==> src/rtl/bist_pkg.sv <==
// Shared types and constants for the BIST sequencer: FSM states, shift-register
// modes and the default 7-bit tap masks for the benchmark netlists.
package bist_pkg;

  localparam int BIST_W = 7;

  localparam logic [BIST_W-1:0] BIST_LFSR_TAPS = 7'h60;
  localparam logic [BIST_W-1:0] BIST_MISR_TAPS = 7'h60;

  typedef enum logic [2:0] {
    IDLE  = 3'd0,
    RUN   = 3'd1,
    FLUSH = 3'd2,
    CMP   = 3'd3,
    DONE  = 3'd4
  } bist_state_e;

  typedef enum logic {
    MODE_GEN     = 1'b0,
    MODE_COMPACT = 1'b1
  } sr_mode_e;

endpackage

==> src/rtl/bist_lfsr_misr.sv <==
// Shift register shared by the stimulus LFSR (MODE_GEN) and the response MISR
// (MODE_COMPACT); load has priority over a shift step.
module bist_lfsr_misr
  import bist_pkg::*;
#(
  parameter int               WIDTH   = BIST_W,
  parameter logic [WIDTH-1:0] TAPS    = WIDTH'(BIST_LFSR_TAPS),
  parameter logic [WIDTH-1:0] RST_VAL = '0
) (
  input  logic             clk,
  input  logic             rst,
  input  sr_mode_e         mode,
  input  logic             load,
  input  logic [WIDTH-1:0] load_val,
  input  logic             en,
  input  logic [WIDTH-1:0] din,
  output logic [WIDTH-1:0] q
);

  logic [WIDTH-1:0] nxt;

  always_comb begin
    nxt = q;
    if (mode == MODE_GEN) begin
      nxt = {q[WIDTH-2:0], ^(q & TAPS)};
    end else begin
      nxt = {q[WIDTH-2:0], 1'b0} ^ (q[WIDTH-1] ? TAPS : '0) ^ din;
    end
  end

  always_ff @(posedge clk or posedge rst) begin
    if (rst) begin
      q <= RST_VAL;
    end else if (load) begin
      q <= load_val;
    end else if (en) begin
      q <= nxt;
    end
  end

endmodule

==> src/rtl/bist_seq_ctrl.sv <==
// BIST sequencer: LFSR stimulus into the CUT, MISR compaction of its response,
// golden-signature compare. Optional macro BIST_ZERO_PATTERN_EN prepends an all-zero pattern.
module bist_seq_ctrl
  import bist_pkg::*;
#(
  parameter int               WIDTH        = BIST_W,
  parameter int               NUM_PATTERNS = 127,
  parameter logic [WIDTH-1:0] LFSR_SEED    = WIDTH'(1),
  parameter logic [WIDTH-1:0] LFSR_TAPS    = WIDTH'(BIST_LFSR_TAPS),
  parameter logic [WIDTH-1:0] MISR_TAPS    = WIDTH'(BIST_MISR_TAPS),
  parameter logic [WIDTH-1:0] GOLDEN_SIG   = '0
) (
  input  logic             clk,
  input  logic             rst,
  input  logic             start,
  input  logic             abort,
  output logic [WIDTH-1:0] cut_in,
  input  logic [WIDTH-1:0] cut_out,
  output logic             busy,
  output logic             done,
  output logic             pass,
  output logic [WIDTH-1:0] signature,
  output logic [7:0]       pattern_cnt
);

`ifdef BIST_ZERO_PATTERN_EN
  localparam int ZP = 1;
`else
  localparam int ZP = 0;
`endif

  localparam logic [WIDTH-1:0] SEED  = (LFSR_SEED == '0) ? WIDTH'(1) : LFSR_SEED;
  localparam logic [7:0]       TOTAL = 8'(NUM_PATTERNS + ZP);
  localparam logic [7:0]       LAST  = 8'(NUM_PATTERNS + ZP - 1);

  function automatic logic [7:0] sat_inc(input logic [7:0] c);
    return (c >= TOTAL) ? TOTAL : c + 8'd1;
  endfunction

  bist_state_e      state;
  logic [WIDTH-1:0] stim_p0;
  logic             vld_p0;
  logic             zero_pend;
  logic [7:0]       cnt;
  logic [WIDTH-1:0] lfsr_q;
  logic [WIDTH-1:0] misr_q;
  logic             run_start;
  logic             lfsr_en;

  assign run_start   = ((state == IDLE) || (state == DONE)) && start && !abort;
  assign lfsr_en     = (state == RUN) && !abort && !zero_pend;
  assign cut_in      = stim_p0;
  assign signature   = misr_q;
  assign pattern_cnt = cnt;

  bist_lfsr_misr #(
    .WIDTH   (WIDTH),
    .TAPS    (LFSR_TAPS),
    .RST_VAL (SEED)
  ) u_lfsr (
    .clk      (clk),
    .rst      (rst),
    .mode     (MODE_GEN),
    .load     (run_start),
    .load_val (SEED),
    .en       (lfsr_en),
    .din      ('0),
    .q        (lfsr_q)
  );

  // Response to the pattern held in stim_p0 is compacted on the following edge.
  bist_lfsr_misr #(
    .WIDTH   (WIDTH),
    .TAPS    (MISR_TAPS),
    .RST_VAL ('0)
  ) u_misr (
    .clk      (clk),
    .rst      (rst),
    .mode     (MODE_COMPACT),
    .load     (run_start),
    .load_val ('0),
    .en       (vld_p0),
    .din      (cut_out),
    .q        (misr_q)
  );

  // busy/done are decoded from the current state, so they trail the state by one edge.
  always_ff @(posedge clk or posedge rst) begin
    if (rst) begin
      state     <= IDLE;
      stim_p0   <= '0;
      vld_p0    <= 1'b0;
      zero_pend <= 1'b0;
      cnt       <= '0;
      busy      <= 1'b0;
      done      <= 1'b0;
      pass      <= 1'b0;
    end else if (abort && (state inside {RUN, FLUSH, CMP})) begin
      state   <= IDLE;
      stim_p0 <= '0;
      vld_p0  <= 1'b0;
      busy    <= 1'b0;
      done    <= 1'b0;
      pass    <= 1'b0;
    end else begin
      case (state)
        IDLE, DONE: begin
          vld_p0 <= 1'b0;
          busy   <= 1'b0;
          if (run_start) begin
            state     <= RUN;
            cnt       <= '0;
            zero_pend <= (ZP != 0);
            done      <= 1'b0;
            pass      <= 1'b0;
          end else begin
            done <= (state == DONE);
          end
        end
        RUN: begin
          busy      <= 1'b1;
          vld_p0    <= 1'b1;
          stim_p0   <= zero_pend ? '0 : lfsr_q;
          zero_pend <= 1'b0;
          cnt       <= sat_inc(cnt);
          if (cnt == LAST) begin
            state <= FLUSH;
          end
        end
        FLUSH: begin
          busy   <= 1'b1;
          vld_p0 <= 1'b0;
          state  <= CMP;
        end
        CMP: begin
          busy  <= 1'b1;
          pass  <= (misr_q == GOLDEN_SIG);
          state <= DONE;
        end
        default: begin
          state <= IDLE;
        end
      endcase
    end
  end

endmodule

==> config.mk <==
export PLATFORM = ihp-sg13g2
export DESIGN_NAME = bist_seq_ctrl
export DESIGN_NICKNAME = d
export VERILOG_FILES = /design/src/rtl/bist_pkg.sv /design/src/rtl/bist_lfsr_misr.sv /design/src/rtl/bist_seq_ctrl.sv
export SDC_FILE = /design/constraint.sdc
export NUM_CORES = 1
export LEC_CHECK = 0
export ABC_AREA = 1
export BUFFER_PORTS_ARGS = -buffer_cell sg13g2_buf_4
export CAP_MARGIN = 20
export CORE_MARGIN = 24
export CORE_UTILIZATION = 45
export DETAILED_ROUTE_END_ITERATION = 6
export PLACE_DENSITY = 0.79
export SLEW_MARGIN = 20
export SYNTH_ARGS = -nofsm -noshare
export SYNTH_HDL_FRONTEND = slang
export SYNTH_SLANG_ARGS = --single-unit
==> constraint.sdc <==
create_clock -name clk -period 2.5 [get_ports clk]
set_input_delay 0.125 -clock clk [delete_from_list [all_inputs] [get_ports clk]]
set_output_delay 0.125 -clock clk [all_outputs]
set_load 0.02 [all_outputs]
==> flow_summary_export.csv, run 1 <==
group,metric,value,unit
job,cap_viol_max_count,0,
worst_setup_path,worstPathRequired,2.59,ns
sta,drv_fanout,0,
route,routed_wl,5210,µm
floorplan,die_h,131,µm
worst_setup_path,cp_max_fo,7,
layout,syn_to_final_growth,21.0,%
layout,seq_area,0.00171,mm²
route,drc,0,
global_routing,grt_pass1_vias,1344,
worst_setup_path,crit_start,"state[2]",
floorplan,dieArea,0.0171,mm²
worst_setup_path,r2r_start,"state[2]",
min_path,hp-class,"in -> reg",
placement,dp_slack,1.38,ns
floorplan,die_x,131,µm
cts,clock_path_buffers,2,
logic_synthesis,synthCells,192,
sta,post-route-worst-setup-slack,1.41,ns
logic_synthesis,syn_area,0.00308,mm²
sta,setup_violations,0,
floorplan,taps,0,
logic_synthesis,yosys_warnings,1,
sta,fmax,915,MHz
route,wl_metal2,3000,µm
cts,cts_made_buffers,9,
logic_synthesis,yosys-top-cells-area,"dfrbpq_1, o21ai_1, nand2_1, inv_1, nand2_2",
placement,dp_hpwl,4180,µm
worst_setup_path,critPathArrivalTime,1.18,ns
layout,diodes,0,
layout,drive_above_1_share,25.8,%
cts,h-tree-depth,3,
floorplan,start_util,47.0,%
placement,io_buffers,34,
cts,clkSlewWorstSetupHoldPaths,0.04,ns
cts,cts_setup_buffers,0,
power_and_ir_drop,p_leak,0.200,µW
sta,hold_viol,0,
layout,n_fill_cell,357,
worst_setup_path,cp-start-kind,"register",
route,metal3WireLength,2190,µm
sta,fin_crit,1.09,ns
logic_synthesis,synth_area_per_cell,16.0,µm²
logic_synthesis,synth.distinct_cells,24,
global_routing,grt_overflow_total,0,
worst_setup_path,path_class,"reg -> reg",
layout,multi_input_area,0.00107,mm²
power_and_ir_drop,vdd_drop_max,4.21,mV
sta,tns,0,ns
sta,drv_slew,0,
power_and_ir_drop,power_density,518,mW/mm²
sta,finClkSkew,0.00448,ns
cts,cts_root_buf,"buf_4",
global_routing,antenna_found_initial,0,
cts,holdBufCountCts,0,
route,via_per_inst,5.26,
status,outcome,"completed",
logic_synthesis,synth_nets,203,
floorplan,fp-row-count,21,
sta,slew_headroom,90.5,%
logic_synthesis,synth_seq_cells,35,
route,dr.pass1.iters,4,
global_routing,grt_pass1_wl,8340,µm
logic_synthesis,ys_seq_area_share,55.7,%
cts,clock_latency,0.22,ns
route,drt_iter0_markers,64,
floorplan,pin_count,36,
global_routing,grt_usage,4.34,%
sta,tightest_slew,0.237,ns
layout,nets,252,
logic_synthesis,synth_top_area_cell,"dfrbpq_1",
min_path,worstHoldStart,"cut_out[0]",
route,ant_nets,0,
cts,cts_tree,"built",
logic_synthesis,ys.flop_type,"dfrbpq_1",
route,vias,1283,
cts,cts.repair.resized,0,
placement,gp_congestion,0.473,
global_routing,grt_max_degree,9,
cts,cts_sinks,35,
route,wire_per_inst,21.3,µm
worst_setup_path,cp-end-kind,"register",
logic_synthesis,synth_top_cell_area_share,55.7,%
sta,rsz0062_at_grt,"false",
floorplan,core_area,0.00655,mm²
route,route.metal4.wl,17,µm
sta,finalCritPeriodShare,43.7,%
-- metal layers --
metal / global-route usage, % / vias to the layer above / part of all wire [%]
Metal1: - / 726 / -
Metal2: 11.7 / 549 / 58
Metal3: 6.33 / 8 / 42
Metal4: 0 / 0 / 0.33
Metal5: 0 / - / 0
-- path summary, 6_finish.rpt --
| kind | endpoint | slack (ns) | depth (start not counted) |
|---|---|---|---|
| setup / recovery | u_lfsr.q[6] | 1.41 | 6 |
| hold / removal | u_misr.q[0] | 0.09 | 3 |
| setup reg to reg | u_lfsr.q[6] | 1.41 | 6 |
| hold reg to reg | cut_in[4] | 0.30 | 2 |
| max in group asynchronous | cut_in[3] | 1.62 | 5 |
| min in group asynchronous | u_misr.q[3] | 0.19 | 2 |
-- cells in the final DEF (no fill, tap or decap), drive strengths merged --
cell type / netlist / routed
nor3: 9 / 9
a21oi: 8 / 8
inv: 41 / 46
xor2: 5 / 5
tielo: 1 / 1
nand2b: 5 / 5
nand2: 37 / 37
dfrbpq: 35 / 35
xnor2: 5 / 5
nor2: 6 / 6
buf: 3 / 50
nand3: 4 / 4
a21o: 1 / 1
o21ai: 30 / 30
nor4: 1 / 1
and3: 1 / 1
-- metrics by stage --
step	hold WS, ns	cell area, µm²	total power (µW)	instances	utilization [%]
floorplan	0.224	3080	1470	192	-
global placement	0.285	3570	1670	230	54.5
detailed placement	0.289	3570	1680	230	54.5
CTS	0.0872	3730	1950	244	56.9
global route	0.0747	3730	2040	244	56.9
finish	0.0931	3730	1930	244	56.9
-- cell families after synthesis --
family                    count (synthesis)  synth area share, %
AOI/OAI and AO/OA                        39                 11.8
xor gates and xnor gates                 10                 4.71
buffers and inverters                    44                 9.43
DFF                                      35                 55.7
other                                     1                0.236
and+or+nand+nor                          63                 18.1
-- worst max-delay path: stages, from the launching register on --
cell,delay [ns]
dfrbpq_1,0.24
nor3_2,0.18
nand2_2,0.16
inv_4,0.06
buf_1,0.18
nand2_1,0.10
o21ai_1,0.05
-- synthesized netlist by cell type, types with 2 or more instances --
cell type and instances:
xor2_1 5, buf_8 2, nor2_1 4, nor3_1 7
a21oi_1 7, xnor2_1 5, nand2_1 28, inv_1 36
nor2_2 2, nand3_1 4, dfrbpq_1 35, nand2b_1 4
nor3_2 2, inv_2 4, nand2_2 9, o21ai_1 30
-- final cells by class --
class                      count  area share (%)
sequential                    35            46.0
clock inverter                 5           0.730
tie                            1           0.195
timing repair buffer          41            14.6
inverter                      41            6.33
multi-input combinational    112            28.6
clock buffer                   9            3.51
-- flip-flops by register name (all words and copies together) (netlist names) --
name         cells
done             1
u_misr.q         7
pass             1
cut_in           7
state            3
u_lfsr.q         7
pattern_cnt      7
busy             1
vld_p0           1
-- power breakdown --
group / switching [µW] / total, µW / internal, µW
logic: 326 / 565 / 239
clock network: 129 / 267 / 138
registers: 91.3 / 1100 / 1010
total: 546 / 1930 / 1380
No activity file was read; power rests on OpenSTA's default activity.
==> run 2, diff against run 1 <==
clock period = 1.1 ns   (was 2.5 ns; I/O delays follow)
==> run 2 against run 1 <==
Total power increased by 130%. Clock skew is essentially flat. Clock power increased by 130%. Worst hold slack worse by 0.087 ns.
==> flow_summary_export.csv, run 2 (synthesis gave the netlist of run 1 again) <==
group,metric,value,unit
layout,drive_above_1_share,27.2,%
worst_setup_path,crit_chain,"nor2_2 > inv_2 > nor3_2 > inv_2 > nand2_2 > buf_2 > o21ai_1",
cts,h-tree-depth,3,
floorplan,start_util,47.0,%
min_path,hp-class,"in -> reg",
layout,diodes,0,
worst_setup_path,cpLargestDelayFamily,"simple AND/OR/NAND/NOR gates",
global_routing,grt_pass1_vias,1365,
worst_setup_path,cp_common_cell,"inv_2",
worst_setup_path,critPathMaxStageDelay,0.21,ns
floorplan,die_x,131,µm
sta,slew_headroom,90.3,%
worst_setup_path,crit_start,"state[1]",
global_routing,grt_max_degree,9,
power_and_ir_drop,vdd_drop_max,8.23,mV
sta,finClkSkew,0.00473,ns
route,vias,1337,
global_routing,metal3_usage,6.16,%
cts,cts_made_buffers,9,
route,ant_nets,0,
floorplan,die_h,131,µm
worst_setup_path,cpMaxStageDelayCell,"dfrbpq_1",
worst_setup_path,path_class,"reg -> reg",
layout,final_area,0.00379,mm²
worst_setup_path,cp-start-kind,"register",
worst_setup_path,reg2reg_slack,0.09,ns
min_path,hold_path_end,"u_misr.q[0]",
route,routed_wl,5470,µm
placement,gp_congestion,0.474,
floorplan,fp-row-count,21,
job,cap_viol_max_count,0,
route,dr.pass1.iters,4,
route,via_per_inst,5.35,
worst_setup_path,cp-end-kind,"register",
route,drt_iter0_markers,112,
global_routing,grt_pass1_wl,8800,µm
sta,fmax,994,MHz
sta,finalCritPeriodShare,91.5,%
power_and_ir_drop,power_density,1170,mW/mm²
route,wire_per_inst,21.9,µm
floorplan,core_area,0.00655,mm²
worst_setup_path,r2r_start,"state[1]",
layout,syn_to_final_growth,23.2,%
layout,multi_input_area,0.00107,mm²
sta,setup_violations,0,
status,outcome,"completed",
global_routing,metal2_usage,13.1,%
sta,drv_fanout,0,
global_routing,grt_busiest_layer,"Metal2",
worst_setup_path,path_buf_inv,3,
layout,final_cell_mix,"buf_4, inv_1, dfrbpq_1",
worst_setup_path,ff2ff_path_depth,7,
sta,hold_viol,0,
route,wl_metal2,3200,µm
cts,cts_tree,"built",
cts,clkSlewWorstSetupHoldPaths,0.04,ns
cts,clock_path_buffers,2,
route,metal3WireLength,2210,µm
cts,clock_latency,0.22,ns
layout,nets,258,
floorplan,taps,0,
placement,io_buffers,34,
global_routing,grt_overflow_total,0,
min_path,hold_depth,3,
sta,post-route-worst-setup-slack,0.0936,ns
placement,dp_slack,0.0778,ns
sta,tns,0,ns
cts,cts_root_buf,"buf_4",
worst_setup_path,r2r_end,"pattern_cnt[1]",
sta,rsz0062_at_grt,"false",
power_and_ir_drop,p_leak,0.196,µW
cts,cts_sinks,35,
worst_setup_path,critPathArrivalTime,1.11,ns
route,drc,0,
floorplan,pin_count,36,
floorplan,dieArea,0.0171,mm²
layout,final_common_cell,"buf_4",
placement,placed_area,0.00361,mm²
placement,dp_hpwl,4290,µm
layout,seq_area,0.00171,mm²
worst_setup_path,cp_max_fo,7,
sta,hold_ws,0.00643,ns
global_routing,antenna_found_initial,0,
sta,fin_crit,1.01,ns
worst_setup_path,worstPathRequired,1.20,ns
sta,tightest_slew,0.243,ns
global_routing,grt_usage,4.60,%
global_routing,gr-usage-metal4,0,%
layout,n_fill_cell,347,
sta,drv_slew,0,
min_path,worstHoldStart,"cut_out[0]",
route,route.metal4.wl,63,µm
-- run 2: cell types whose count changed in the layout (fill, tap and decap cells not counted) --
cell / before / now
buf_1: 7 / 8
buf_8: 0 / 1
buf_2: 0 / 4
-- run 2: tightest hold or removal path: stages --
cell and delay (ns):
buf_4 0.06, nand2_1 0.04, o21ai_1 0.05
-- run 2: metrics by stage --
| stage | std cells | power (µW) | utilization, % |
|---|---|---|---|
| after floorplan | 192 | 3350 | - |
| after global placement | 233 | 3800 | 55.1 |
| after detailed placement | 233 | 3840 | 55.1 |
| after CTS | 247 | 4450 | 57.5 |
| after global routing | 250 | 4700 | 57.9 |
| final | 250 | 4430 | 57.9 |
-- run 2: how the worst max path moves through the flow --
stage | endpoint | slack [ns] | cells past startpoint
CTS | pattern_cnt[1] | 0.07 | 7
floorplan | busy | 0.23 | 1
global route | pattern_cnt[4] | 0.003 | 7
finish | pattern_cnt[1] | 0.09 | 7
detailed placement | pattern_cnt[1] | 0.08 | 7
global placement | pattern_cnt[1] | 0.12 | 7
-- run 2: repair_timing --
item,in CTS,in global routing
setup buffers,0,3
hold buffers,0,0
resized for setup,0,1
setup endpoints to repair,0,5
-- run 2: area by class of cell --
class,instances,area share [%]
clock buffers,9,3.44
clock inverters,5,0.717
inverters,41,6.22
multi-input cells,112,28.1
flip-flops and latches,35,45.2
tie cells,1,0.191
repair buffers,47,16.1
-- run 2: layer usage --
layer	vias to the layer above	share of wire (%)
Metal4	0	1.2
Metal2	587	58
Metal3	14	40
Metal1	736	-
Metal5	-	0
-- run 2: where the power goes --
| part | internal [µW] | switching, µW |
|---|---|---|
| registers | 2290 | 201 |
| clock network | 313 | 299 |
| logic | 566 | 762 |
==> run 3, diff against run 2 <==
ABC_AREA = 0   (was 1)
==> run 3 against run 2 <==
Combinational power fell by 54%. Clock-buffer cell count stayed put. Total power fell by 25%. Sequential power is 16% lower. Area after synthesis up 2.5%. Final area increased by 1.5%. Cell count down 2.8%. Worst setup slack better by 0.045 ns. First-iteration DRC count down 38%. Critical path depth is 2 lower. Non-clock buffer count rose by 7. Sequential share of layout area fell by 0.68 points. Critical endpoint is now pattern_cnt[5].
==> flow_summary_export.csv, run 3 <==
group,metric,value,unit
placement,io_buffers,34,
global_routing,antenna_found_initial,0,
layout,final_common_cell,"buf_4",
logic_synthesis,synth_compound_area_share,16.8,%
floorplan,fp-row-count,21,
route,via_per_inst,5.81,
logic_synthesis,ys_seq_area_share,54.4,%
worst_setup_path,path_class,"reg -> reg",
route,vias,1412,
min_path,hp-class,"in -> reg",
worst_setup_path,cp_max_fo,8,
logic_synthesis,synth_top_cell_area_share,54.4,%
sta,setup_violations,0,
global_routing,grt_pass1_vias,1440,
sta,slew_headroom,91.0,%
logic_synthesis,synth_most_common_cell,"dfrbpq_1",
placement,dp_hpwl,4330,µm
cts,cts_setup_buffers,0,
cts,cts_sinks,35,
sta,rsz0062_at_grt,"false",
layout,final_cell_mix,"buf_4, dfrbpq_1, inv_1",
sta,fmax,1040,MHz
route,ant_nets,0,
sta,fin_crit,0.962,ns
logic_synthesis,synth_comb_area_leader,"compound AO/OA/AOI/OAI gates",
logic_synthesis,synth.distinct_cells,28,
logic_synthesis,synthCells,187,
worst_setup_path,critPathArrivalTime,1.06,ns
logic_synthesis,syn_area,0.00316,mm²
power_and_ir_drop,vdd_drop_max,7.75,mV
logic_synthesis,ys.flop_type,"dfrbpq_1",
route,wire_per_inst,22.7,µm
sta,finClkSkew,0.00582,ns
status,outcome,"completed",
layout,stdcell_count,243,
floorplan,start_util,47.6,%
floorplan,dieArea,0.0174,mm²
logic_synthesis,synth_xor_area_share,4.14,%
placement,placedCellCount,229,
sta,finalCritPeriodShare,87.4,%
global_routing,grt_max_degree,9,
global_routing,grt_overflow_total,0,
route,drt_iter0_markers,69,
layout,n_fill_cell,369,
global_routing,grt_usage,4.63,%
logic_synthesis,synth_seq_cells,35,
logic_synthesis,yosys_warnings,1,
worst_setup_path,worstPathRequired,1.20,ns
cts,h-tree-depth,3,
placement,gp_congestion,0.481,
cts,cts.repair.resized,0,
cts,holdBufCountCts,0,
route,dr.pass1.iters,4,
layout,diodes,0,
floorplan,taps,0,
logic_synthesis,synth_common_cells,"dfrbpq_1, o21ai_1, inv_1, nand2_1, a22oi_1",
cts,clock_latency,0.22,ns
layout,finalCoreUtilization,58.1,%
logic_synthesis,synth_mux_area_share,0,%
worst_setup_path,cp-end-kind,"register",
logic_synthesis,yosys-top-cells-area,"dfrbpq_1, o21ai_1, a22oi_1, nand2_1, inv_1",
cts,clock_path_buffers,2,
cts,cts_tree,"built",
worst_setup_path,crit_chain,"nor2b_2 > and2_1 > buf_1 > nand3_1 > a21oi_1",
cts,cts_root_buf,"buf_4",
worst_setup_path,cpMaxStageDelayCell,"dfrbpq_1",
logic_synthesis,synth_top_area_cell,"dfrbpq_1",
sta,drv_fanout,0,
worst_setup_path,critPathMaxStageDelay,0.18,ns
logic_synthesis,synth_area_per_cell,16.9,µm²
cts,cts_made_buffers,9,
sta,tightest_slew,0.226,ns
sta,post-route-worst-setup-slack,0.138,ns
layout,drive_above_1_share,20.6,%
floorplan,pin_count,36,
floorplan,core_area,0.00663,mm²
cts,clkSlewWorstSetupHoldPaths,0.04,ns
power_and_ir_drop,power_density,861,mW/mm²
route,drc,0,
sta,tns,0,ns
sta,drv_slew,0,
sta,hold_ws,0.0228,ns
sta,hold_viol,0,
placement,dp_slack,0.151,ns
global_routing,grt_pass1_wl,9050,µm
floorplan,die_x,132,µm
worst_setup_path,cp-start-kind,"register",
power_and_ir_drop,p_leak,0.197,µW
job,cap_viol_max_count,0,
floorplan,die_h,132,µm
route,routed_wl,5530,µm
layout,nets,251,
layout,syn_to_final_growth,22.1,%
logic_synthesis,synth_simple_gate_area_share,16.4,%
logic_synthesis,synth_nets,198,
## run 3: through the flow
step           power [µW]  cell area [µm²]
2_1_floorplan        2440             3160
3_3_place_gp         2720             3690
3_5_place_dp         2730             3690
4_1_cts              3340             3850
5_1_grt              3470             3850
6_report             3320             3850
## run 3: area by class of cell
type                       instances  area (µm²)  share of cell area, %
timing repair buffer              54         688                   17.9
clock buffer                       9         131                   3.39
inverter                          19         103                   2.68
clock inverter                     5        27.2                  0.707
tie                                1        7.26                  0.188
sequential                        35        1710                   44.5
multi-input combinational        120        1180                   30.7
## run 3: cells by family (layout without fill, tap and decap cells)
kind of cell           Yosys count  in the layout
buffers and inverters           31             87
flip-flops                      35             35
AND/OR/NAND/NOR                 59             59
XOR/XNOR                         9              9
other                            1              1
AO/OA/AOI/OAI                   52             52
## run 3: metal layers
metal,global-route usage (%),vias up,wire length [µm]
Metal2,12.1,609,3120
Metal3,6.97,25,2270
Metal1,-,778,-
Metal4,0,0,131
Metal5,0,-,0
## run 3: final timing paths
path	from	to	slack (ns)	cells after the start
setup / recovery	state[0]	pattern_cnt[5]	0.14	5
hold / removal	cut_out[0]	u_misr.q[0]	0.02	3
setup reg to reg	state[0]	pattern_cnt[5]	0.14	5
max in group asynchronous	rst	u_misr.q[4]	0.60	3
hold reg to reg	cut_in[0]	cut_in[0]	0.30	2
min in group asynchronous	rst	u_lfsr.q[3]	0.22	2
## run 3: power breakdown
group | switching [µW] | internal, µW
logic | 306 | 303
registers | 116 | 1970
clock network | 302 | 313
total | 725 | 2590
## run 3: worst max-delay path, delay by kind of cell (launching register included)
| kind | cells | cell delay (ns) |
|---|---|---|
| AND/OR/NAND/NOR | 3 | 0.40 |
| flip-flops | 1 | 0.18 |
| buffers and inverters | 1 | 0.17 |
| AO/OA/AOI/OAI | 1 | 0.08 |
